Note: the PDK is modified. The flow below ran on IHP SG13G2 with a modified .lib file, in which the cells' delays, pin capacitances and power were randomly rescaled. The results are therefore not those of the original IHP SG13G2. The other PDK files (.lef, .gds, wire RC) are unchanged.

==> src/rtl/fetch_unit_if.sv <==
// fetch_unit_if: fetch-stage bus bundle for instruction memory, prediction buffer, redirect and decode.
interface fetch_unit_if #(parameter int INDEX_BITS = 10);
  logic                  imem_req;
  logic [31:0]           imem_addr;
  logic [31:0]           imem_rdata;
  logic [INDEX_BITS-1:0] bpb_index;
  logic                  bpb_prediction;
  logic                  redirect_valid;
  logic [31:0]           redirect_pc;
  logic                  dec_valid;
  logic                  dec_ready;
  logic [31:0]           dec_instr;
  logic [31:0]           dec_pc;
  logic                  dec_pred_taken;
  logic [31:0]           dec_pred_target;
  modport master (
    output imem_req, imem_addr, bpb_index, dec_valid, dec_instr, dec_pc, dec_pred_taken, dec_pred_target,
    input  imem_rdata, bpb_prediction, redirect_valid, redirect_pc, dec_ready
  );
  modport slave (
    input  imem_req, imem_addr, bpb_index, dec_valid, dec_instr, dec_pc, dec_pred_taken, dec_pred_target,
    output imem_rdata, bpb_prediction, redirect_valid, redirect_pc, dec_ready
  );
endinterface

==> src/rtl/fetch_unit.sv <==
// fetch_unit: PC generator with 1-bit branch steering and an in-order fetch queue feeding decode.
module fetch_unit #(
  parameter logic [31:0] RESET_PC    = 32'h0000_0000,
  parameter int          QUEUE_DEPTH = 4,
  parameter int          INDEX_BITS  = 10
) (
  input logic         clk,
  input logic         reset,
  fetch_unit_if.master bus
);
  localparam int PW = $clog2(QUEUE_DEPTH);
  localparam int CW = PW + 1;
  logic [31:0]   fetch_pc, resp_pc;
  logic          resp_v, resp_squash;
  logic [31:0]   q_instr  [QUEUE_DEPTH];
  logic [31:0]   q_pc     [QUEUE_DEPTH];
  logic [31:0]   q_target [QUEUE_DEPTH];
  logic          q_taken  [QUEUE_DEPTH];
  logic [PW-1:0] head, tail;
  logic [CW-1:0] count;
  logic          issue, push, pop, is_br, is_jal, taken;
  logic [31:0]   instr, b_imm, j_imm, target;
  always_comb begin
    instr  = bus.imem_rdata;
    is_br  = instr[6:0] == 7'b1100011;
    is_jal = instr[6:0] == 7'b1101111;
    b_imm  = {{20{instr[31]}}, instr[7], instr[30:25], instr[11:8], 1'b0};
    j_imm  = {{12{instr[31]}}, instr[19:12], instr[20], instr[30:21], 1'b0};
    taken  = is_jal || (is_br && bus.bpb_prediction);
    target = taken ? resp_pc + (is_jal ? j_imm : b_imm) : resp_pc + 32'd4;
    // credit check deliberately ignores a same-cycle pop so every response has a slot
    issue  = !reset && !bus.redirect_valid && (count + CW'(resp_v) < CW'(QUEUE_DEPTH));
    push   = resp_v && !resp_squash && !bus.redirect_valid;
    pop    = bus.dec_valid && bus.dec_ready;
  end
  assign bus.imem_req        = issue;
  assign bus.imem_addr       = fetch_pc;
  assign bus.bpb_index       = resp_pc[INDEX_BITS+1:2];
  assign bus.dec_valid       = !reset && count != '0;
  assign bus.dec_instr       = q_instr[head];
  assign bus.dec_pc          = q_pc[head];
  assign bus.dec_pred_taken  = q_taken[head];
  assign bus.dec_pred_target = q_target[head];
  always_ff @(posedge clk) begin
    if (reset) begin
      fetch_pc    <= RESET_PC;
      resp_v      <= 1'b0;
      resp_squash <= 1'b0;
      head        <= '0;
      tail        <= '0;
      count       <= '0;
    end else if (bus.redirect_valid) begin
      fetch_pc    <= bus.redirect_pc & ~32'h3;
      resp_v      <= 1'b0;
      resp_squash <= 1'b0;
      head        <= '0;
      tail        <= '0;
      count       <= '0;
    end else begin
      resp_v <= issue;
      if (issue) begin
        resp_pc     <= fetch_pc;
        resp_squash <= push && taken;
      end
      fetch_pc <= (push && taken) ? target : issue ? fetch_pc + 32'd4 : fetch_pc;
      if (push) begin
        q_instr[tail]  <= instr;
        q_pc[tail]     <= resp_pc;
        q_taken[tail]  <= taken;
        q_target[tail] <= target;
        tail           <= tail + PW'(1);
      end
      if (pop) head <= head + PW'(1);
      count <= count + CW'(push) - CW'(pop);
    end
  end
endmodule

==> src/flat_wrapper.sv <==
// flat-port wrapper written by rule: the top's interface ports become plain ports
module fetch_unit_flat 
#(
  parameter logic [31:0] RESET_PC    = 32'h0000_0000,
  parameter int          QUEUE_DEPTH = 4,
  parameter int          INDEX_BITS  = 10
)
  (clk, reset, bus_imem_req, bus_imem_addr, bus_bpb_index, bus_dec_valid, bus_dec_instr, bus_dec_pc, bus_dec_pred_taken, bus_dec_pred_target, bus_imem_rdata, bus_bpb_prediction, bus_redirect_valid, bus_redirect_pc, bus_dec_ready);
  fetch_unit_if #(.INDEX_BITS(INDEX_BITS)) bus_i ();
  input logic clk;
  input logic reset;
  output wire logic [$bits(bus_i.imem_req)-1:0] bus_imem_req;
  output wire logic [$bits(bus_i.imem_addr)-1:0] bus_imem_addr;
  output wire logic [$bits(bus_i.bpb_index)-1:0] bus_bpb_index;
  output wire logic [$bits(bus_i.dec_valid)-1:0] bus_dec_valid;
  output wire logic [$bits(bus_i.dec_instr)-1:0] bus_dec_instr;
  output wire logic [$bits(bus_i.dec_pc)-1:0] bus_dec_pc;
  output wire logic [$bits(bus_i.dec_pred_taken)-1:0] bus_dec_pred_taken;
  output wire logic [$bits(bus_i.dec_pred_target)-1:0] bus_dec_pred_target;
  input wire logic [$bits(bus_i.imem_rdata)-1:0] bus_imem_rdata;
  input wire logic [$bits(bus_i.bpb_prediction)-1:0] bus_bpb_prediction;
  input wire logic [$bits(bus_i.redirect_valid)-1:0] bus_redirect_valid;
  input wire logic [$bits(bus_i.redirect_pc)-1:0] bus_redirect_pc;
  input wire logic [$bits(bus_i.dec_ready)-1:0] bus_dec_ready;
  assign bus_imem_req = bus_i.imem_req;
  assign bus_imem_addr = bus_i.imem_addr;
  assign bus_bpb_index = bus_i.bpb_index;
  assign bus_dec_valid = bus_i.dec_valid;
  assign bus_dec_instr = bus_i.dec_instr;
  assign bus_dec_pc = bus_i.dec_pc;
  assign bus_dec_pred_taken = bus_i.dec_pred_taken;
  assign bus_dec_pred_target = bus_i.dec_pred_target;
  assign bus_i.imem_rdata = bus_imem_rdata;
  assign bus_i.bpb_prediction = bus_bpb_prediction;
  assign bus_i.redirect_valid = bus_redirect_valid;
  assign bus_i.redirect_pc = bus_redirect_pc;
  assign bus_i.dec_ready = bus_dec_ready;
  fetch_unit #(.RESET_PC(RESET_PC), .QUEUE_DEPTH(QUEUE_DEPTH), .INDEX_BITS(INDEX_BITS)) u_core (.clk(clk), .reset(reset), .bus(bus_i));
endmodule
==> config.mk <==
export PLATFORM = ihp-sg13g2
export DESIGN_NAME = fetch_unit_flat
export DESIGN_NICKNAME = d
export VERILOG_FILES = /design/src/rtl/fetch_unit_if.sv /design/src/rtl/fetch_unit.sv /design/src/flat_wrapper.sv
export SDC_FILE = /design/constraint.sdc
export NUM_CORES = 1
export LEC_CHECK = 0
export ABC_AREA = 1
export BUFFER_PORTS_ARGS = -buffer_cell sg13g2_buf_2
export CORE_MARGIN = 20
export CORE_UTILIZATION = 37
export DETAILED_ROUTE_END_ITERATION = 16
export GPL_TIMING_DRIVEN = 0
export LIB_FILES = /design/modified/sg13g2_stdcell_typ_1p20V_25C.lib
export MAX_ROUTING_LAYER = Metal4
export SYNTH_ARGS = -nofsm -noshare
export SYNTH_HDL_FRONTEND = slang
export SYNTH_SLANG_ARGS = --single-unit
==> constraint.sdc <==
create_clock -name clk -period 9.2 [get_ports clk]
set_input_delay 1.84 -clock clk [delete_from_list [all_inputs] [get_ports clk]]
set_output_delay 1.84 -clock clk [all_outputs]
set_load 0.01 [all_outputs]
==> ihp-sg13g2_excerpts/config.mk <==
# Some lines of ihp-sg13g2/config.mk
# A value set with ?= is a default, which the design's own settings replace.
export DONT_USE_CELLS += \
sg13g2_lgcp_1 \
sg13g2_sighold \
sg13g2_slgcp_1 \
sg13g2_dfrbp_2
export CORE_MARGIN ?= 17.5
export PLACE_DENSITY ?= 0.65
export MIN_ROUTING_LAYER    ?= Metal2
export MAX_ROUTING_LAYER    ?= Metal5
==> ihp-sg13g2_excerpts/tech.lef <==
# Some lines of ihp-sg13g2/lef/sg13g2_tech.lef
LAYER Metal2
  TYPE ROUTING ;
  DIRECTION VERTICAL ;
  PITCH 0.48 ;
  WIDTH 0.20 ;
END Metal2
LAYER Metal3
  TYPE ROUTING ;
  DIRECTION HORIZONTAL ;
  PITCH 0.42 ;
  WIDTH 0.20 ;
END Metal3
LAYER Metal4
  TYPE ROUTING ;
  DIRECTION VERTICAL ;
  PITCH 0.48 ;
  WIDTH 0.20 ;
END Metal4
LAYER Metal5
  TYPE ROUTING ;
  DIRECTION HORIZONTAL ;
  PITCH 0.42 ;
  WIDTH 0.20 ;
END Metal5
# Some lines of ihp-sg13g2/lef/sg13g2_stdcell.lef
SITE CoreSite
  CLASS CORE ;
  SIZE 0.48 BY 3.78 ;
END CoreSite
==> ihp-sg13g2_excerpts/setRC.tcl <==
# Some lines of ihp-sg13g2/setRC.tcl
# Resistance in kohm and capacitance in pF, per um of wire. Final timing uses extracted values instead.
set_layer_rc -layer Metal2 -resistance 2.53519E-03 -capacitance 1.69121E-04
set_layer_rc -layer Metal3 -resistance 1.54329E-03 -capacitance 1.82832E-04
set_layer_rc -layer Metal4 -resistance 6.31424E-04 -capacitance 1.66454E-04
set_layer_rc -layer Metal5 -resistance 6.84051E-04 -capacitance 8.57431E-05
set_wire_rc -signal -resistance 2.07259E-03 -capacitance 1.73072E-04
set_wire_rc -clock -resistance 2.48603E-03 -capacitance 1.44812E-04
==> ihp-sg13g2_excerpts/modified/cells.lib <==
/* modified .lib (not the original values) */
/* An excerpt, not the whole library; the values are the modified ones that the flow read. Cells:
   for some kinds of gate, the type with the most instances after synthesis (run 1). It also covers
   part of the worst setup path after synthesis (run 1). Some of that path's arcs have their delay
   table, with only the index points near the path's slews and loads. Further tables are examples,
   with their first few index points only. Everything else is left out. */
/* /design/modified/sg13g2_stdcell_typ_1p20V_25C.lib (modified) */
library (sg13g2_stdcell_typ_1p20V_25C) {
  delay_model : table_lookup;
  capacitive_load_unit (1,pf);
  leakage_power_unit : "1pW";
  time_unit : "1ns";
  voltage_unit : "1V";
  nom_voltage : 1.2;
  power_lut_template (POWER_7x7ds1) {
    variable_1 : input_transition_time;
    variable_2 : total_output_net_capacitance;
  }
  lu_table_template (TIMING_DELAY_7x7ds1) {
    variable_1 : input_net_transition;
    variable_2 : total_output_net_capacitance;
  }
  power_lut_template (passive_POWER_7x1ds1) {
    variable_1 : input_transition_time;
  }
  cell (sg13g2_a21oi_1) {
    area : 9.072;
    cell_leakage_power : 116.767;
    pin (Y) {
      direction : "output";
      function : "!((A1*A2)+B1)";
      timing () {
        related_pin : "A1";
        timing_sense : negative_unate;
        timing_type : combinational;
        cell_rise (TIMING_DELAY_7x7ds1) {
          index_1 ("0.0186, 0.0966");
          index_2 ("0.001, 0.0234");
          values ( \
            "0.0333062, 0.126879", \
            "0.0515799, 0.149925" \
          );
        }
      }
      internal_power () {
        related_pin : "B1";
        rise_power (POWER_7x7ds1) {
          index_1 ("0.0186, 0.0966, 0.174");
          index_2 ("0.001, 0.0234");
          values ( \
            "0.00138901, 0.00166615", \
            "0.00135219, 0.00151201", \
            "0.00144758, 0.00146459" \
          );
        }
      }
    }
    pin (A1) {
      direction : "input";
      capacitance : 0.00367698;
      rise_capacitance : 0.00364282;
      fall_capacitance : 0.00371114;
    }
    pin (A2) {
      direction : "input";
      capacitance : 0.00372038;
      rise_capacitance : 0.0037769;
      fall_capacitance : 0.00366386;
    }
    pin (B1) {
      direction : "input";
      capacitance : 0.00351151;
      rise_capacitance : 0.00359754;
      fall_capacitance : 0.0034255;
    }
  }
  cell (sg13g2_and2_1) {
    area : 9.072;
    cell_leakage_power : 174.765;
    pin (X) {
      direction : "output";
      function : "(A*B)";
      timing () {
        related_pin : "A";
        timing_sense : positive_unate;
        timing_type : combinational;
        cell_rise (TIMING_DELAY_7x7ds1) {
          index_1 ("0.0186, 0.0966");
          index_2 ("0.001, 0.0234");
          values ( \
            "0.0815459, 0.166151", \
            "0.121139, 0.206941" \
          );
        }
      }
    }
    pin (A) {
      direction : "input";
      capacitance : 0.00358501;
      rise_capacitance : 0.00358756;
      fall_capacitance : 0.00358244;
    }
    pin (B) {
      direction : "input";
      capacitance : 0.00357593;
      rise_capacitance : 0.00365119;
      fall_capacitance : 0.00350066;
    }
  }
  cell (sg13g2_buf_1) {
    area : 7.2576;
    cell_leakage_power : 113.627;
    pin (X) {
      direction : "output";
      function : "A";
      timing () {
        related_pin : "A";
        timing_sense : positive_unate;
        timing_type : combinational;
        cell_fall (TIMING_DELAY_7x7ds1) {
          index_1 ("0.0186, 0.0966");
          index_2 ("0.0234, 0.039, 0.0648");
          values ( \
            "0.12839, 0.169901, 0.2382", \
            "0.169142, 0.210731, 0.279085" \
          );
        }
      }
    }
    pin (A) {
      direction : "input";
      capacitance : 0.0024671;
      rise_capacitance : 0.00249908;
      fall_capacitance : 0.00243511;
    }
  }
  cell (sg13g2_dfrbpq_1) {
    area : 48.9888;
    cell_leakage_power : 505.411;
    pin (Q) {
      direction : "output";
      function : "IQ";
      timing () {
        related_pin : "CLK";
        timing_sense : non_unate;
        timing_type : rising_edge;
        cell_rise (TIMING_DELAY_7x7ds1) {
          index_1 ("0.0186, 0.0966");
          index_2 ("0.001, 0.0234, 0.039");
          values ( \
            "0.19539, 0.276945, 0.33109", \
            "0.242354, 0.324627, 0.378918" \
          );
        }
      }
    }
    pin (CLK) {
      direction : "input";
      capacitance : 0.00312974;
      rise_capacitance : 0.00335537;
      fall_capacitance : 0.0028665;
      internal_power () {
        rise_power (passive_POWER_7x1ds1) {
          index_1 ("0.0186, 0.0966, 0.174");
          values ( \
            "0.0102735, 0.00991427, 0.00993882" \
          );
        }
      }
    }
    pin (D) {
      direction : "input";
      capacitance : 0.00160417;
      rise_capacitance : 0.00159277;
      fall_capacitance : 0.00161558;
    }
    pin (RESET_B) {
      direction : "input";
      capacitance : 0.00574793;
      rise_capacitance : 0.00575915;
      fall_capacitance : 0.00573857;
    }
    ff (IQ,IQN) {
      clear : "RESET_B'";
      clocked_on : "CLK";
      next_state : "D";
    }
  }
  cell (sg13g2_inv_1) {
    area : 5.4432;
    cell_leakage_power : 86.3144;
    pin (Y) {
      direction : "output";
      function : "!(A)";
      timing () {
        related_pin : "A";
        timing_sense : negative_unate;
        timing_type : combinational;
        cell_fall (TIMING_DELAY_7x7ds1) {
          index_1 ("0.174, 0.3294");
          index_2 ("0.001, 0.0234");
          values ( \
            "0.0640166, 0.192907", \
            "0.0812395, 0.257607" \
          );
        }
      }
    }
    pin (A) {
      direction : "input";
      capacitance : 0.00378503;
      rise_capacitance : 0.00385334;
      fall_capacitance : 0.00371674;
    }
  }
  cell (sg13g2_nand2_1) {
    area : 7.2576;
    cell_leakage_power : 90.1826;
    pin (Y) {
      direction : "output";
      function : "!(A*B)";
      timing () {
        related_pin : "A";
        timing_sense : negative_unate;
        timing_type : combinational;
        cell_fall (TIMING_DELAY_7x7ds1) {
          index_1 ("0.0186, 0.0966");
          index_2 ("0.001, 0.0234");
          values ( \
            "0.0337672, 0.139039", \
            "0.0592829, 0.185471" \
          );
        }
      }
    }
    pin (A) {
      direction : "input";
      capacitance : 0.00291479;
      rise_capacitance : 0.00295692;
      fall_capacitance : 0.00287266;
    }
    pin (B) {
      direction : "input";
      capacitance : 0.0030079;
      rise_capacitance : 0.00312699;
      fall_capacitance : 0.0028888;
    }
  }
  cell (sg13g2_nor2_1) {
    area : 7.2576;
    cell_leakage_power : 84.582;
    pin (Y) {
      direction : "output";
      function : "!(A+B)";
      timing () {
        related_pin : "A";
        timing_sense : negative_unate;
        timing_type : combinational;
        cell_rise (TIMING_DELAY_7x7ds1) {
          index_1 ("0.0186, 0.0966, 0.174");
          index_2 ("0.001, 0.0234");
          values ( \
            "0.0432063, 0.178105", \
            "0.0675789, 0.210161", \
            "0.080822, 0.238132" \
          );
        }
      }
      internal_power () {
        related_pin : "B";
        rise_power (POWER_7x7ds1) {
          index_1 ("0.0186, 0.0966");
          index_2 ("0.001, 0.0234, 0.039");
          values ( \
            "0.00229732, 0.00272701, 0.00272959", \
            "0.00221153, 0.00246651, 0.00250304" \
          );
        }
      }
    }
    pin (A) {
      direction : "input";
      capacitance : 0.00386166;
      rise_capacitance : 0.00382547;
      fall_capacitance : 0.00389786;
    }
    pin (B) {
      direction : "input";
      capacitance : 0.00370721;
      rise_capacitance : 0.00380082;
      fall_capacitance : 0.00361358;
    }
  }
  cell (sg13g2_o21ai_1) {
    area : 9.072;
    cell_leakage_power : 91.1808;
    pin (Y) {
      direction : "output";
      function : "!((A1+A2)*B1)";
      timing () {
        related_pin : "A1";
        timing_sense : negative_unate;
        timing_type : combinational;
        cell_rise (TIMING_DELAY_7x7ds1) {
          index_1 ("0.0186, 0.0966");
          index_2 ("0.001, 0.0234, 0.039");
          values ( \
            "0.0574837, 0.192319, 0.284646", \
            "0.0819995, 0.220188, 0.312758" \
          );
        }
      }
    }
    pin (A1) {
      direction : "input";
      capacitance : 0.00364127;
      rise_capacitance : 0.00374131;
      fall_capacitance : 0.00354123;
    }
    pin (A2) {
      direction : "input";
      capacitance : 0.00360785;
      rise_capacitance : 0.00380974;
      fall_capacitance : 0.00340595;
    }
    pin (B1) {
      direction : "input";
      capacitance : 0.0034664;
      rise_capacitance : 0.00356359;
      fall_capacitance : 0.00336921;
    }
  }
  cell (sg13g2_or2_2) {
    area : 10.8864;
    cell_leakage_power : 131.133;
    pin (X) {
      direction : "output";
      function : "(A+B)";
      timing () {
        related_pin : "A";
        timing_sense : positive_unate;
        timing_type : combinational;
        cell_rise (TIMING_DELAY_7x7ds1) {
          index_1 ("0.0186, 0.0966, 0.174");
          index_2 ("0.001, 0.0468, 0.078");
          values ( \
            "0.0605854, 0.12575, 0.165475", \
            "0.098391, 0.164255, 0.203965", \
            "0.124217, 0.192031, 0.231675" \
          );
        }
      }
    }
    pin (A) {
      direction : "input";
      capacitance : 0.00277538;
      rise_capacitance : 0.00276214;
      fall_capacitance : 0.00278864;
    }
    pin (B) {
      direction : "input";
      capacitance : 0.0025805;
      rise_capacitance : 0.00263971;
      fall_capacitance : 0.00252128;
    }
  }
  cell (sg13g2_tiehi) {
    area : 7.2576;
    cell_leakage_power : 78.3892;
    pin (L_HI) {
      direction : "output";
      function : "1";
    }
  }
  cell (sg13g2_xnor2_1) {
    area : 14.5152;
    cell_leakage_power : 169.447;
    pin (Y) {
      direction : "output";
      function : "!(A^B)";
      timing () {
        related_pin : "A";
        timing_sense : non_unate;
        timing_type : combinational;
        cell_rise (TIMING_DELAY_7x7ds1) {
          index_1 ("0.0186, 0.0966");
          index_2 ("0.001, 0.0234, 0.039");
          values ( \
            "0.0582038, 0.199464, 0.295691", \
            "0.0876734, 0.233884, 0.330501" \
          );
        }
      }
    }
    pin (A) {
      direction : "input";
      capacitance : 0.00809538;
      rise_capacitance : 0.00814317;
      fall_capacitance : 0.00804758;
    }
    pin (B) {
      direction : "input";
      capacitance : 0.00732717;
      rise_capacitance : 0.00735784;
      fall_capacitance : 0.00729649;
    }
  }
}
# results with the modified .lib
After elaboration in Yosys (flattened, before gate mapping)

Memory sizes are Yosys's and may differ from the RTL's. A register that Yosys moved wholly into a read port is not among the register bits.
Cells that the tools add are included.

Add/sub/neg operators: 8
Reductions and logical operators: 17
Muxes and demuxes: 17
Order comparisons: 1
Bitwise logic cells: 2
Equality and inequality tests: 2

Operators by type and width:

| kind                    | number |
|---|---|
| $mux W32                | 4 |
| $add A32 B3 Y32 const B | 2 |
| $add A32 B32 Y32        | 1 |
| $mux W20                | 1 |
| $mux W2                 | 8 |
| $eq A7 B7 Y1 const B    | 2 |
| $logic_and A1 B1 Y1     | 8 |
| $add A3 B1 Y3           | 2 |
| $reduce_bool A3 Y1      | 2 |
| $add A2 B1 Y2 const B   | 2 |
| $mux W1                 | 4 |
| $logic_not A1 Y1        | 3 |
| $lt A3 B3 Y1 const B    | 1 |
| $reduce_and A3 Y1       | 1 |
| $sub A3 B1 Y3           | 1 |
| $not A1 Y1              | 2 |
| $reduce_bool A2 Y1      | 1 |
| $reduce_or A2 Y1        | 1 |
| $logic_or A1 B1 Y1      | 1 |

Bits in writable memories: 388
Bits of input ports: 69
Memories: 4
Bits in registers: 73

Memory list:

| memory          | depth | width | read ports | clocked after Yosys merged registers in | wr ports | line             | RTL |
|---|---|---|---|---|---|---|---|
| u_core.q_instr  | 4     | 32    | 1          | 1                                       | 1        | fetch_unit.sv:15 | `logic [31:0] q_instr [QUEUE_DEPTH];` |
| u_core.q_pc     | 4     | 32    | 1          | 1                                       | 1        | fetch_unit.sv:16 | `logic [31:0] q_pc [QUEUE_DEPTH];` |
| u_core.q_target | 4     | 32    | 1          | 1                                       | 1        | fetch_unit.sv:17 | `logic [31:0] q_target [QUEUE_DEPTH];` |
| u_core.q_taken  | 4     | 1     | 1          | 1                                       | 1        | fetch_unit.sv:18 | `logic q_taken [QUEUE_DEPTH];` |

Logic depth before layout (Yosys ltp)

Gate-level depths: netlist (run 1).

Word-level depth: 7
Gate-level depth with buffers: 29
Gate-level depth less buffers: 27

Worst setup path before layout (run 1)

No wires, ideal clock.

Path type: input to output
From: input reset
To: output bus_imem_req
Slack: 4.601 ns
Stages: 7
Arrival time: 2.759 ns
Path through: buf_1 -> nor2_1 -> inv_1 -> nor2_1 -> nand2_1 -> buf_8 -> inv_2

Word-level cells in the longest chain between the ends: 3

RTL lines:

| item                              | line               | RTL |
|---|---|---|
| start, declared                   | flat_wrapper.sv:11 | `input logic reset;` |
| $logic_not A1 Y1                  | fetch_unit.sv:32   | `issue = !reset && !bus.redirect_valid && (count + CW'(resp_v) < CW'(QUEUE_DEPTH));` |
| $logic_and A1 B1 Y1 (2 in series) | fetch_unit.sv:32   |  |
| end, declared                     | flat_wrapper.sv:12 | `output wire logic [$bits(bus_i.imem_req)-1:0] bus_imem_req;` |

Every way passes these cells.

Worst setup path in the final report (run 1)

From: input bus_imem_rdata[4]
To: memory u_core.q_target[0][27]

Word-level cells in the longest chain between the ends: 4
Elaborated cells between the ends (all ways): 7
Classes of those cells: 1 x add/sub; 2 x eq/ne; 2 x mux; 2 x reduce/logical

RTL lines:

| item                                                   | line                               | RTL |
|---|---|---|
| start, declared                                        | flat_wrapper.sv:20                 | `input wire logic [$bits(bus_i.imem_rdata)-1:0] bus_imem_rdata;` |
| $eq A7 B7 Y1, on equally long branches                 | fetch_unit.sv:26, fetch_unit.sv:25 |  |
| $mux W20 or $logic_and A1 B1 Y1 (tied branches)        | fetch_unit.sv:30, fetch_unit.sv:29 |  |
| $add A32 B32 Y32 or $logic_or A1 B1 Y1 (tied branches) | fetch_unit.sv:30, fetch_unit.sv:29 |  |
| $mux W32 (*)                                           | fetch_unit.sv:30                   | `target = taken ? resp_pc + (is_jal ? j_imm : b_imm) : resp_pc + 32'd4;` |
| end, declared                                          | fetch_unit.sv:17                   |  |

Mark *: on every way between the ends. The rest lies on a longest branch, timed or not.

Cells and area after synthesis (run 1), for the excerpt's cell types

Cells by type:

| library cell                  | number | area (µm²) |
|---|---|---|
| a21oi_1                       | 706    | 6404.8 |
| nor2_1                        | 526    | 3817.5 |
| dfrbpq_1                      | 459    | 22485.9 |
| nand2_1                       | 267    | 1937.8 |
| buf_1                         | 210    | 1524.1 |
| inv_1                         | 143    | 778.4 |
| o21ai_1                       | 53     | 480.8 |
| xnor2_1                       | 30     | 435.5 |
| and2_1                        | 3      | 27.2 |
| or2_2                         | 2      | 21.8 |
| tiehi                         | 1      | 7.3 |
| types not in the excerpt (26) | 357    | 4201.5 |
| total                         | 2757   | 42122.4 |

Slew, load and delay along the worst setup path after synthesis (run 1)

No wires, ideal clock.

Path type: input to output
Input arrival: 1.8400 ns

Arc by arc:

| library cell | timing arc | edges        | slew at the input (ns) | load capacitance (pF) | arc delay (ns) | output arrival (ns) |
|---|---|---|---|---|---|---|
| buf_1        | A to X     | fall to fall | 0.0000                 | 0.0345                | 0.1483         | 1.9883 |
| nor2_1       | A to Y     | fall to rise | 0.1343                 | 0.0212                | 0.2093         | 2.1976 |
| inv_1        | A to Y     | rise to fall | 0.2012                 | 0.0228                | 0.2008         | 2.3985 |
| nor2_1       | A to Y     | fall to rise | 0.1439                 | 0.0030                | 0.0889         | 2.4874 |
| nand2_1      | A to Y     | rise to fall | 0.0591                 | 0.0092                | 0.0894         | 2.5768 |
| buf_8        | A to X     | fall to fall | 0.0778                 | 0.0235                | 0.1181         | 2.6950 |
| inv_2        | A to Y     | fall to rise | 0.0314                 | 0.0203                | 0.0639         | 2.7589 |

Arrival time: 2.7589 ns
Required time: 7.3600 ns
Slack: 4.6011 ns

# results with the modified .lib
==> summary.txt, run 1 <==
Power
  – Internal power component: about 3.8 mW
  – Switch share: around a quarter
  – Net Sw Power: approximately 1.2 mW
  – Combinational Power Share: between 10% and 20%
  – Portion of total power attributed to sequential cells: a little under three fifths
  – Worst supply voltage drop on vdd: 3820 uV
  – P per Cell Area: 96.8 mW/mm^2
  – Clock power frac: roughly 31%
  – Reported leakage power: 5170 nW
  – Power Total: just over 5 mW

Clocking
  – Number of buffers added by the clock tree synthesis step: 75
  – Clock latency on the worst-skew pair: roughly 0.43 ns
  – CTS tree: done
  – Number of clock sinks: approximately 460
  – H-tree Lvls: 4
  – Number of setup buffers added after CTS: 0
  – CTS Buffer Depth: 3
  – CTS resizes: 0
  – Hold_buf cts: 0
  – Clock slew seen by the registers of the worst setup and hold paths: ~0.03 ns
  – CTS root buffer: buf_16

Global route
  – Pin count of the biggest net entering global routing: 17
  – Global route overflow: 0
  – First-pass GRT wire length: around 180 mm
  – Via count of the first global-routing pass: ~23000
  – Antenna violations before repair: 0
  – Total Routing Usage GR: about 16%

Die
  – Height of the chip: 377 um
  – Placement Rows: 88
  – Die width: ~380 um
  – Starting utilization of the core area: between 30 and 40%
  – Tapcells: 0
  – IO Pins: 210
  – Die Area: 0.142 mm^2
  – Area of the core: roughly 0.11 mm^2

Logic synthesis
  – Synth Register Bits: approximately 460
  – Library cell with the largest summed area after synthesis: dfrbpq_1
  – Synth warnings: 1
  – Unique masters post-synth: 37
  – Main combinational cell family by area after synthesis: compound AO/OA/AOI/OAI gates
  – Xor-xnor portion of the synthesized cell area: between 1.5 and 2%
  – Area share of the largest cell type after synthesis: roughly 53%
  – Synthesized netlist cell count: 2757
  – Complex-gate fraction of the synthesized area: a little over a fifth
  – Most used flip-flop cell after synthesis: dfrbpq_1
  – Sequential fraction of the synthesis area: between 50% and 60%
  – Avg Synthesized Cell Area: roughly 15 um^2
  – Multiplexer share of the synthesized area: 0%
  – Largest cells by area after synthesis: dfrbpq_1 (53%), a21oi_1 (15%), nor2_1 (9.1%)
  – Summed instance area of the synthesized netlist: 0.0421 mm^2
  – Simple logic cell fraction of the synthesized area: between 10% and 20%

Worst setup path
  – Arrival time at the worst endpoint: between 5 and 6 ns
  – Largest delay contributor family on the critical path: compound AO/OA/AOI/OAI gates
  – Buffers & Inverters on Critical Path: 9
  – Data required time of the critical path: ~9.5 ns
  – CP max stage cell: nor2b_1
  – Critical Path Fanout Max: 8
  – Kind of end point of the critical path: flop
  – CP peak stage delay: approximately 0.34 ns
  – Startpoint class of the critical path: input port
  – Worst r2r src: u_core.resp_pc[5]
  – Launch point of the critical path: bus_imem_rdata[4]
  – Most common cell type on the critical path: a21oi_1
  – Crit Path Class: input port to flop

STA
  – Final clock skew: 0.0212 ns
  – Slew headroom: roughly 74%
  – Final number of setup-violating endpoints: 0
  – Hold Worst Slack: 0.355 ns
  – Final hold violations: 0
  – Summed negative setup slack over all endpoints: 0 ns
  – Post-route clock period utilization: ~60%
  – Actual transition at the worst max-transition pin: about 0.66 ns
  – Final period demand of the worst path: approximately 5.5 ns
  – Max-fanout violation count: 1
  – Least setup slack across all paths after layout: about 3.7 ns
  – Number of pins with negative max-slew slack in the final report: 0
  – Fmax: between 150 and 200 MHz
  – RSZ-0062 raised after global routing: false

Route
  – Antenna Nets Post-Route: 0
  – Detailed Routing Iterations Pass 1: 5
  – Vias: between 20000 and 25000
  – Post-detailed-routing wire length: 126 mm
  – Final routed DRC violation total: 0
  – Per-cell routed wire length: approximately 34 um
  – DRC marker count from the first detailed-route iteration: ~1400
  – Average via count per standard cell: 6.04

Cells and area
  – Most common cell after layout, fill and taps aside: a21oi_1
  – Synthesis-to-finish area growth: 24.3%
  – Leading cell types in the layout, fill and taps excluded: a21oi_1 (706), nor2_1 (526), dfrbpq_1 (459), tiehi (459), buf_1 (399)
  – Area occupied by registers: approximately 0.022 mm^2
  – Layout net count: between 3000 and 4000
  – Total of fill cells in the finished design: between 6000 and 7000
  – Share of final-layout standard cells stronger than drive strength 1: 9.89%
  – Area of combinational cells with multiple inputs: between 0.015 and 0.02 mm^2
  – Antenna diode count: 0

Placement
  – Dpl ws: about 3.5 ns
  – HPWL after DPL: 99.5 mm
  – Buffers added on ports: 204
  – Final Wtd Congestion: around 0.66

Hold path
  – Worst Hold Class: flop to flop
  – Worst hold start: u_core.q_pc[0][17]

Status
  – Failing checks: fanout limit
  – Outcome: finished, violations left

Flow run
  – Reported max-cap violation count: 0
-- metal layers --
layer   wire, um  global-route usage (%)
Metal4      7670                   0.898
Metal3     60200                    19.6
Metal5         0                       -
Metal2     57900                    25.5
-- worst min-delay path, delay by kind of cell, from the launching register on --
family | cells | cell delay, ns
compound gates | 1 | 0.03
simple gates | 1 | 0.07
flops | 1 | 0.22
-- stage by stage --
stage          cells  cell area [um^2]  utilization, %
2_1_floorplan   3215             45500               -
3_3_place_gp    3419             47300            42.2
3_5_place_dp    3608             48700            43.4
4_1_cts         3690             52400            46.7
5_1_grt         3690             52400            46.7
6_report        3690             52400            46.7
-- final cells by class --
class,count,area share [%]
Clock inverter,1,0.0208
Clock buffer,81,7.02
Sequential cell,459,42.9
Inverter,152,1.62
Tie cell,459,6.36
Buffer,241,3.95
Multi-Input combinational cell,1904,31.9
Timing Repair Buffer,393,6.15
-- flip-flops by register name, summed over array words and instances, names as in the netlist, named ones only --
name                  flops
u_core.q_target         128
u_core.resp_v             1
u_core.resp_pc           32
u_core.count              3
u_core.q_taken            4
u_core.q_instr          128
u_core.bus.imem_addr     32
u_core.tail               2
u_core.head               2
u_core.resp_squash        1
u_core.q_pc             124
-- power by group through the flow --
stage / clock network [mW] / registers [mW] / logic (mW)
after floorplan: 0 / 2.83 / 0.392
after global placement: 0 / 2.85 / 0.630
after detailed placement: 0 / 2.85 / 0.644
after CTS: 1.58 / 2.83 / 0.649
after global routing: 1.65 / 2.85 / 0.725
final: 1.58 / 2.83 / 0.651
-- kinds of logic (layout without fill, tap and decap cells) --
group | Yosys count | count (layout)
compound gates | 930 | 930
simple gates | 929 | 929
flops | 459 | 459
buf+inv | 393 | 868
xor+xnor | 45 | 45
other cells | 1 | 459
-- cells in the mapped netlist, types with 3 or more instances --
| master | n |
|---|---|
| a22oi_1 | 114 |
| a221oi_1 | 40 |
| nor3_2 | 8 |
| buf_4 | 6 |
| a21oi_1 | 706 |
| nand2_1 | 267 |
| buf_2 | 10 |
| nor3_1 | 22 |
| and2_1 | 3 |
| inv_2 | 8 |
| xnor2_1 | 30 |
| o21ai_1 | 53 |
| nand2b_1 | 29 |
| nand3_1 | 14 |
| nor2b_1 | 25 |
| buf_1 | 210 |
| nor2_1 | 526 |
| nor2_2 | 8 |
| inv_1 | 143 |
| dfrbpq_1 | 459 |
| nand2_2 | 16 |
| buf_8 | 13 |
| xor2_1 | 15 |
| a21o_1 | 15 |
-- path summary, 6_finish.rpt --
check / end / slack [ns] / depth (start not counted)
worst min-delay path: u_core.q_pc[0][17] / 0.35 / 2
worst max-delay path: u_core.q_target[0][27] / 3.71 / 28
worst min register to register: u_core.q_pc[0][17] / 0.35 / 2
worst max register to register: u_core.q_target[3][31] / 5.14 / 25
(Power assumes the default switching activity.)
==> inputs of run 2 (changes only) <==
--- a/config.mk
+++ b/config.mk
@@ -5,7 +5,7 @@
 export SDC_FILE = /design/constraint.sdc
 export NUM_CORES = 1
 export LEC_CHECK = 0
-export ABC_AREA = 1
+export ABC_AREA = 0
 export BUFFER_PORTS_ARGS = -buffer_cell sg13g2_buf_2
 export CORE_MARGIN = 20
 export CORE_UTILIZATION = 37
==> constraint.sdc (replaced) <==
create_clock -name clk -period 5.6 [get_ports clk]
set_input_delay 1.12 -clock clk [delete_from_list [all_inputs] [get_ports clk]]
set_output_delay 1.12 -clock clk [all_outputs]
set_load 0.01 [all_outputs]
# results with the modified .lib
==> run 2 against run 1 <==
The run still ends with fanout limit unresolved; combinational power increased by 40%; sequential cell count unchanged; count of clock-buffer cells in the layout unchanged; global-route usage decreased by 0.54 points; sequential power increased by 57%; hold slack got worse by 0.011 ns; non-clock buffer count increased by 57; critical path depth decreased by 8; sequential share of layout area decreased by 2.9 points; critical endpoint is now u_core.q_target[3][2]; largest cell class unchanged.
==> summary.txt, run 2 <==
Status
  – Outcome: finished, violations left (unchanged)
  – Failing checks: fanout limit (unchanged)

Global route
  – Via count of the first global-routing pass: 22100 (was 22800)
  – Total Routing Usage GR: 15.1% (was 15.7%)
  – Antenna violations before repair: 2 (was 0)
  – First-pass GRT wire length: 187 mm (was 179 mm)
  – Pin count of the biggest net entering global routing: 17 (unchanged)
  – Global route overflow: 0 (unchanged)

STA
  – Final period demand of the worst path: 5.08 ns
  – Final clock skew: 0.0424 ns (was 0.0212 ns)
  – Post-route clock period utilization: just over 90%
  – RSZ-0062 raised after global routing: false (unchanged)
  – Actual transition at the worst max-transition pin: 1.04 ns (was 0.662 ns)
  – Slew headroom: 58.7% (was 73.6%)
  – Final number of setup-violating endpoints: 0 (unchanged)
  – Summed negative setup slack over all endpoints: 0 ns (unchanged)
  – Number of pins with negative max-slew slack in the final report: 0 (unchanged)
  – Max-fanout violation count: 1 (unchanged)
  – Least setup slack across all paths after layout: 0.523 ns (was 3.71 ns)
  – Fmax: about 200 MHz
  – Final hold violations: 0 (unchanged)

Hold path
  – Worst Hold Class: flop to flop (unchanged)
  – Worst-case hold path end point: u_core.q_pc[0][20] (was u_core.q_pc[0][17])
  – Hold-critical path depth: 2 (unchanged)
  – Worst hold start: u_core.q_pc[0][20] (was u_core.q_pc[0][17])

Logic synthesis
  – Main combinational cell family by area after synthesis: multiplexers (was compound AO/OA/AOI/OAI gates)
  – Multiplexer share of the synthesized area: 17.0% (was 0%)
  – Most used flip-flop cell after synthesis: dfrbpq_1 (unchanged)
  – Most common cell in the synthesized netlist: dfrbpq_1 (was a21oi_1)
  – Complex-gate fraction of the synthesized area: 9.81% (was 21.2%)
  – Largest cells by area after synthesis: dfrbpq_1 (49%), mux2_1 (9.0%), mux4_1 (7.9%) (was dfrbpq_1 (53%), a21oi_1 (15%), nor2_1 (9.1%))
  – Area share of the largest cell type after synthesis: 48.8% (was 53.4%)
  – Most common library cells after synthesis: dfrbpq_1 (459), nand2_1 (257), o21ai_1 (249) (was a21oi_1 (706), nor2_1 (526), dfrbpq_1 (459))
  – Unique masters post-synth: 39 (was 37)
  – Summed instance area of the synthesized netlist: 0.0461 mm^2 (was 0.0421 mm^2)
  – Sequential fraction of the synthesis area: 48.8% (was 53.4%)
  – Library cell with the largest summed area after synthesis: dfrbpq_1 (unchanged)
  – Synth warnings: 1 (unchanged)
  – Simple logic cell fraction of the synthesized area: 15.1% (was 16.9%)
  – Avg Synthesized Cell Area: 18.7 um^2 (was 15.3 um^2)
  – Xor-xnor portion of the synthesized cell area: 2.39% (was 1.55%)
  – Synthesized netlist cell count: 2471 (was 2757)
  – Synth Register Bits: 459 (unchanged)

Clocking
  – Number of setup buffers added after CTS: 0 (unchanged)
  – CTS root buffer: buf_16 (unchanged)
  – Hold_buf cts: 0 (unchanged)
  – Clock slew seen by the registers of the worst setup and hold paths: 0.03 ns (about the same)
  – Number of buffers added by the clock tree synthesis step: 75 (unchanged)
  – CTS resizes: 0 (unchanged)
  – CTS tree: done (unchanged)
  – Clock latency on the worst-skew pair: 0.45 ns (was 0.43 ns)
  – Number of clock sinks: 459 (unchanged)
  – H-tree Lvls: 4 (unchanged)
  – CTS Buffer Depth: 3 (unchanged)

Route
  – DRC marker count from the first detailed-route iteration: 1789 (was 1404)
  – Post-detailed-routing wire length: 133 mm (was 126 mm)
  – Detailed Routing Iterations Pass 1: 5 (unchanged)
  – Average via count per standard cell: 6.50 (was 6.04)
  – Antenna Nets Post-Route: 0 (unchanged)
  – Final routed DRC violation total: 0 (unchanged)
  – Per-cell routed wire length: 39.3 um (was 34.1 um)
  – Vias: 22000 (was 22300)

Worst setup path
  – Startpoint class of the critical path: input port (unchanged)
  – Data required time of the critical path: 5.87 ns (was 9.46 ns)
  – Arrival time at the worst endpoint: 5.35 ns (was 5.75 ns)
  – Depth of the worst register-to-register path: 17 (was 25)
  – Worst path cell trace: buf_8 > nand3b_1 > buf_4 > buf_1 > buf_8 > buf_1 > buf_8 > buf_1 > or3_1 > buf_1 > buf_2 > buf_1 > buf_2 > buf_1 > buf_2 > buf_1 > buf_2 > buf_1 > a21oi_1 > mux2_1
  – Reg-to-reg slack, setup: 2.30 ns (was 5.14 ns)
  – Most common cell type on the critical path: buf_1 (was a21oi_1)
  – CP max stage cell: buf_1 (was nor2b_1)
  – Crit Path Class: input port to flop (unchanged)
  – Worst r2r src: u_core.resp_pc[1] (was u_core.resp_pc[5])
  – Buffers & Inverters on Critical Path: 16 (was 9)
  – Critical Path Fanout Max: 8 (unchanged)
  – Largest delay contributor family on the critical path: buffers and inverters (was compound AO/OA/AOI/OAI gates)
  – CP peak stage delay: 0.34 ns (about the same)
  – Kind of end point of the critical path: flop (unchanged)
  – Reg-to-reg endpoint: u_core.bus.imem_addr[21] (was u_core.q_target[3][31])

Die
  – Starting utilization of the core area: 37.6% (about the same)
  – Area of the core: 0.123 mm^2 (was 0.112 mm^2)
  – Height of the chip: 393 um (was 377 um)
  – Die Area: 0.155 mm^2 (was 0.142 mm^2)
  – Die width: 393 um (was 377 um)
  – IO Pins: 210 (unchanged)
  – Tapcells: 0 (unchanged)
  – Placement Rows: 92 (was 88)

Placement
  – Final Wtd Congestion: 0.664 (was 0.659)
  – Instance area at placement: 0.0525 mm^2 (was 0.0487 mm^2)
  – HPWL after DPL: 108 mm (was 99.5 mm)
  – Dpl ws: 0.240 ns (was 3.49 ns)
  – Buffers added on ports: 181 (was 204)

Cells and area
  – Share of final-layout standard cells stronger than drive strength 1: 11.2% (was 9.89%)
  – Largest registers ranked by flip-flop count: u_core.q_instr (128), u_core.q_target (128), u_core.q_pc (124) (unchanged)
  – Layout net count: 3447 (was 3754)
  – Total of fill cells in the finished design: 7095 (was 6770)
  – Leading cell types in the layout, fill and taps excluded: dfrbpq_1 (459), tiehi (459), buf_1 (415), nand2_1 (257), o21ai_1 (249) (was a21oi_1 (706), nor2_1 (526), dfrbpq_1 (459), tiehi (459), buf_1 (399))
  – Area of combinational cells with multiple inputs: 0.0204 mm^2 (was 0.0167 mm^2)
  – Area occupied by registers: 0.0225 mm^2 (unchanged)
  – Synthesis-to-finish area growth: 21.8% (was 24.3%)
  – Fin area: 0.0562 mm^2 (was 0.0524 mm^2)
  – Final core utilization: 45.8% (was 46.7%)

Power
  – Reported leakage power: 5800 nW (was 5170 nW)
  – P per Cell Area: 141 mW/mm^2 (was 96.8 mW/mm^2)
  – Worst supply voltage drop on vdd: 3910 uV (was 3820 uV)

Flow run
  – Reported max-cap violation count: 0 (unchanged)
[run 2: changes by cell type after synthesis, moves of 31 or more]
| cell | before | now |
|---|---|---|
| nor2_1 | 526 | 128 |
| mux4_1 | 0 | 96 |
| inv_1 | 143 | 60 |
| buf_2 | 10 | 57 |
| a21oi_1 | 706 | 85 |
| a22oi_1 | 114 | 49 |
| nand4_1 | 0 | 51 |
| mux2_1 | 0 | 229 |
| or4_1 | 0 | 31 |
| nand3_1 | 14 | 96 |
| o21ai_1 | 53 | 249 |
[run 2: power by group]
| part | internal (mW) | switching [mW] |
|---|---|---|
| registers | 4.36 | 0.0816 |
| clock network | 1.45 | 1.13 |
| logic | 0.305 | 0.606 |
| total | 6.11 | 1.82 |
[run 2: through the flow]
| stage | std cells | total power [mW] | hold slack [ns] |
|---|---|---|---|
| final | 3384 | 7.94 | 0.344 |
| after global routing | 3384 | 8.16 | 0.358 |
| after CTS | 3383 | 7.93 | 0.347 |
| after detailed placement | 3301 | 5.37 | 0.336 |
| after global placement | 3110 | 5.34 | 0.330 |
| after floorplan | 2929 | 5.00 | 0.319 |
[run 2: how the worst max path moves through the flow]
stage                      start                     end  slack (ns)  depth (start not counted)
2_1_floorplan              reset            bus_imem_req        2.19                          8
3_3_place_gp               reset            bus_imem_req        1.42                          9
3_5_place_dp   bus_imem_rdata[4]   u_core.q_target[2][2]        0.24                         20
4_1_cts        bus_imem_rdata[4]   u_core.q_target[1][2]        0.66                         20
5_1_grt        bus_imem_rdata[4]  u_core.q_target[1][16]        0.46                         20
6_report       bus_imem_rdata[4]   u_core.q_target[3][2]        0.52                         20
[run 2: worst min-delay path: cells and delay by family (launching register included)]
| family | cells | cell delay (ns) |
|---|---|---|
| flops | 1 | 0.22 |
| simple gates | 1 | 0.04 |
| compound gates | 1 | 0.04 |
[run 2: layout make-up]
type / instances / share of cell area [%]
sequential: 459 / 40.0
clock inverter: 1 / 0.0194
inverter: 60 / 0.581
clock buffer: 81 / 6.54
timing repair buffer: 372 / 5.39
buffer: 319 / 5.09
tie: 459 / 5.93
multi-input combinational: 1632 / 36.4
antenna: 1 / 0.00969
[run 2: cell families after synthesis]
group	after synthesis
AO/OA/AOI/OAI	452
other	1
AND/OR/NAND/NOR	777
multiplexers	327
buffers and inverters	379
XOR/XNOR	76
flip-flops	459
[run 2: layer usage]
metal   vias to the layer above  global-route usage [%]  wire length (um)
Metal3                      971                    18.7             62800
Metal1                    10600                       -                 -
Metal5                        -                       -                 0
Metal4                        0                   0.440              8410
Metal2                    10400                    25.4             61700
==> inputs of run 3 (changes only) <==
--- a/config.mk
+++ b/config.mk
@@ -8,11 +8,13 @@
 export ABC_AREA = 0
 export BUFFER_PORTS_ARGS = -buffer_cell sg13g2_buf_2
 export CORE_MARGIN = 20
-export CORE_UTILIZATION = 37
+export CORE_UTILIZATION = 38
 export DETAILED_ROUTE_END_ITERATION = 16
 export GPL_TIMING_DRIVEN = 0
 export LIB_FILES = /design/modified/sg13g2_stdcell_typ_1p20V_25C.lib
 export MAX_ROUTING_LAYER = Metal4
+export RECOVER_POWER = 25
+export SKIP_CTS_REPAIR_TIMING = 1
 export SYNTH_ARGS = -nofsm -noshare
 export SYNTH_HDL_FRONTEND = slang
 export SYNTH_SLANG_ARGS = --single-unit
# results with the modified .lib
==> run 3 against run 2 <==
Critical endpoint unchanged; the run still ends with fanout limit unresolved; largest cell class unchanged; sequential cell count stayed put; non-clock buffer count stayed put; largest power group unchanged; core utilization is 1.1 points higher; first-iteration DRC count is 9.6% lower; power hardly changed; final area is 0.18% lower.
==> summary.txt, run 3 (same netlist as run 2, synthesis figures left out) <==
Status
  – Outcome: finished, violations left (unchanged)
  – Failing checks: fanout limit (unchanged)

Global route
  – Global route overflow: 0 (unchanged)
  – First-pass GRT wire length: 185 mm (was 187 mm)
  – Antenna violations before repair: 1 (was 2)
  – Via count of the first global-routing pass: 22000 (was 22100)
  – Pin count of the biggest net entering global routing: 17 (unchanged)
  – Total Routing Usage GR: 15.5% (was 15.1%)

Worst setup path
  – Arrival time at the worst endpoint: 5.03 ns (was 5.35 ns)
  – Crit Path Class: input port to flop (unchanged)
  – Reg-to-reg slack, setup: 2.18 ns (was 2.30 ns)
  – Data required time of the critical path: 5.88 ns (was 5.87 ns)
  – Startpoint class of the critical path: input port (unchanged)
  – Critical Path Fanout Max: 8 (unchanged)
  – Kind of end point of the critical path: flop (unchanged)
  – Reg-to-reg endpoint: u_core.bus.imem_addr[30] (was u_core.bus.imem_addr[21])
  – Depth of the worst register-to-register path: 18 (was 17)
  – Worst r2r src: u_core.resp_pc[3] (was u_core.resp_pc[1])

Cells and area
  – Final core utilization: 46.8% (was 45.8%)
  – Fin area: 0.0561 mm^2 (was 0.0562 mm^2)
  – Most common cell after layout, fill and taps aside: buf_1
  – Layout net count: 3447 (unchanged)
  – Final Instance Count excl. Fillers: 3384 (unchanged)
  – Synthesis-to-finish area growth: 21.5% (was 21.8%)
  – Share of final-layout standard cells stronger than drive strength 1: 9.52% (was 11.2%)
  – Largest registers ranked by flip-flop count: u_core.q_instr (128), u_core.q_target (128), u_core.q_pc (124) (unchanged)
  – Leading cell types in the layout, fill and taps excluded: buf_1 (472), dfrbpq_1 (459), tiehi (459), nand2_1 (257), o21ai_1 (249) (was dfrbpq_1 (459), tiehi (459), buf_1 (415), nand2_1 (257), o21ai_1 (249))

Route
  – Antenna Nets Post-Route: 0 (unchanged)
  – Per-cell routed wire length: 39.4 um (was 39.3 um)
  – Post-detailed-routing wire length: 133 mm (about the same)
  – Detailed Routing Iterations Pass 1: 5 (unchanged)
  – DRC marker count from the first detailed-route iteration: 1618 (was 1789)
  – Length of routed wiring on Metal2: 61.0 mm (was 61.7 mm)
  – DR WL Metal3: 63.1 mm (was 62.8 mm)
  – Final routed DRC violation total: 0 (unchanged)
  – Routed Metal4 length: 9.17 mm (was 8.41 mm)
  – Average via count per standard cell: 6.50 (about the same)
  – Vias: 22000 (about the same)
  – Top layer used by detailed routing: Metal4 (unchanged)

Placement
  – HPWL after DPL: 108 mm (about the same)
  – Total instance count after detailed placement: 3301 (unchanged)
  – Instance area at placement: 0.0525 mm^2 (unchanged)
  – Final Wtd Congestion: 0.667 (was 0.664)
  – Buffers added on ports: 181 (unchanged)
  – Dpl ws: 0.491 ns (was 0.240 ns)

Die
  – Tapcells: 0 (unchanged)
  – Height of the chip: 388 um (was 393 um)
  – Area of the core: 0.120 mm^2 (was 0.123 mm^2)
  – IO Pins: 210 (unchanged)
  – Starting utilization of the core area: 38.5% (was 37.6%)
  – Placement Rows: 91 (was 92)
  – Die width: 388 um (was 393 um)
  – Die Area: 0.151 mm^2 (was 0.155 mm^2)

Clocking
  – Number of buffers added by the clock tree synthesis step: 75 (unchanged)
  – CTS Buffer Depth: 3 (unchanged)
  – Clock latency on the worst-skew pair: 0.44 ns (was 0.45 ns)
  – H-tree Lvls: 4 (unchanged)
  – Number of clock sinks: 459 (unchanged)
  – Clock slew seen by the registers of the worst setup and hold paths: 0.03 ns (about the same)
  – CTS root buffer: buf_16 (unchanged)
  – CTS tree: done (unchanged)

Power
  – Portion of total power attributed to sequential cells: 55.9% (about the same)
  – Worst supply voltage drop on vdd: 8290 uV (was 3910 uV)
  – Power Total: 7.93 mW (was 7.94 mW)
  – Clock power frac: 32.6% (about the same)
  – Internal power component: 6.11 mW (about the same)
  – P per Cell Area: 141 mW/mm^2 (about the same)
  – Combinational Power Share: 11.4% (was 11.5%)
  – Switch share: 22.9% (about the same)
  – Reported leakage power: 5530 nW (was 5800 nW)
  – Net Sw Power: 1.82 mW (about the same)

STA
  – Summed negative setup slack over all endpoints: 0 ns (unchanged)
  – Fmax: 210 MHz (was 197 MHz)
  – Max-fanout violation count: 1 (unchanged)
  – Final period demand of the worst path: 4.76 ns (was 5.08 ns)
  – Post-route clock period utilization: 84.9% (was 90.7%)
  – RSZ-0062 raised after global routing: false (unchanged)
  – Slew headroom: 58.3% (was 58.7%)
  – Hold Worst Slack: 0.344 ns (about the same)
  – Final hold violations: 0 (unchanged)
  – Final clock skew: 0.0310 ns (was 0.0424 ns)
  – Final number of setup-violating endpoints: 0 (unchanged)
  – Number of pins with negative max-slew slack in the final report: 0 (unchanged)
  – Least setup slack across all paths after layout: 0.845 ns (was 0.523 ns)
  – Actual transition at the worst max-transition pin: 1.05 ns (was 1.04 ns)

Hold path
  – Worst hold start: u_core.q_pc[0][20] (unchanged)
  – Worst-case hold path end point: u_core.q_pc[0][20] (unchanged)
  – Hold-critical path depth: 2 (unchanged)
  – Worst Hold Class: flop to flop (unchanged)

Flow run
  – Reported max-cap violation count: 0 (unchanged)
==> run 3: worst max path at each step <==
stage	start	slack [ns]	endpoint	depth (start not counted)
after global routing	flop	0.67	bus_dec_pc[28]	7
final	bus_imem_rdata[4]	0.84	u_core.q_target[3][2]	19
after floorplan	reset	2.19	bus_imem_req	8
after CTS	flop	0.79	bus_dec_pc[28]	7
after global placement	reset	1.45	bus_imem_req	9
after detailed placement	bus_imem_rdata[4]	0.49	u_core.q_target[1][2]	19
==> run 3: metal layers <==
metal | vias up | GRT usage, %
Metal1 | 10600 | -
Metal2 | 10400 | 25.6
Metal4 | 0 | 0.616
Metal5 | - | -
Metal3 | 940 | 19.3
==> run 3: layout make-up <==
type,count,area [um^2]
inverter,60,327
timing repair buffer,372,2940
multi-input combinational,1632,20400
sequential,459,22500
clock inverter,1,10.9
clock buffer,81,3670
antenna,1,5.44
buffer,319,2840
tie,459,3330
fill,6934,63600
==> run 3: power groups by stage <==
stage / Combinational, mW / Sequential (mW) / Clock (mW)
detailed placement: 0.896 / 4.48 / 0
floorplan: 0.549 / 4.45 / 0
finish: 0.906 / 4.44 / 2.59
global placement: 0.863 / 4.47 / 0
CTS: 0.904 / 4.44 / 2.60
global route: 0.987 / 4.45 / 2.72
==> run 3: critical path: stages <==
cell,delay [ns]
buf_8,0.07
nand3b_1,0.16
buf_4,0.18
buf_8,0.09
buf_1,0.25
buf_8,0.18
buf_1,0.25
or3_1,0.14
buf_1,0.22
buf_2,0.20
buf_1,0.26
buf_2,0.24
buf_1,0.35
buf_2,0.25
buf_1,0.28
buf_2,0.20
buf_1,0.25
a21oi_1,0.18
mux2_1,0.16
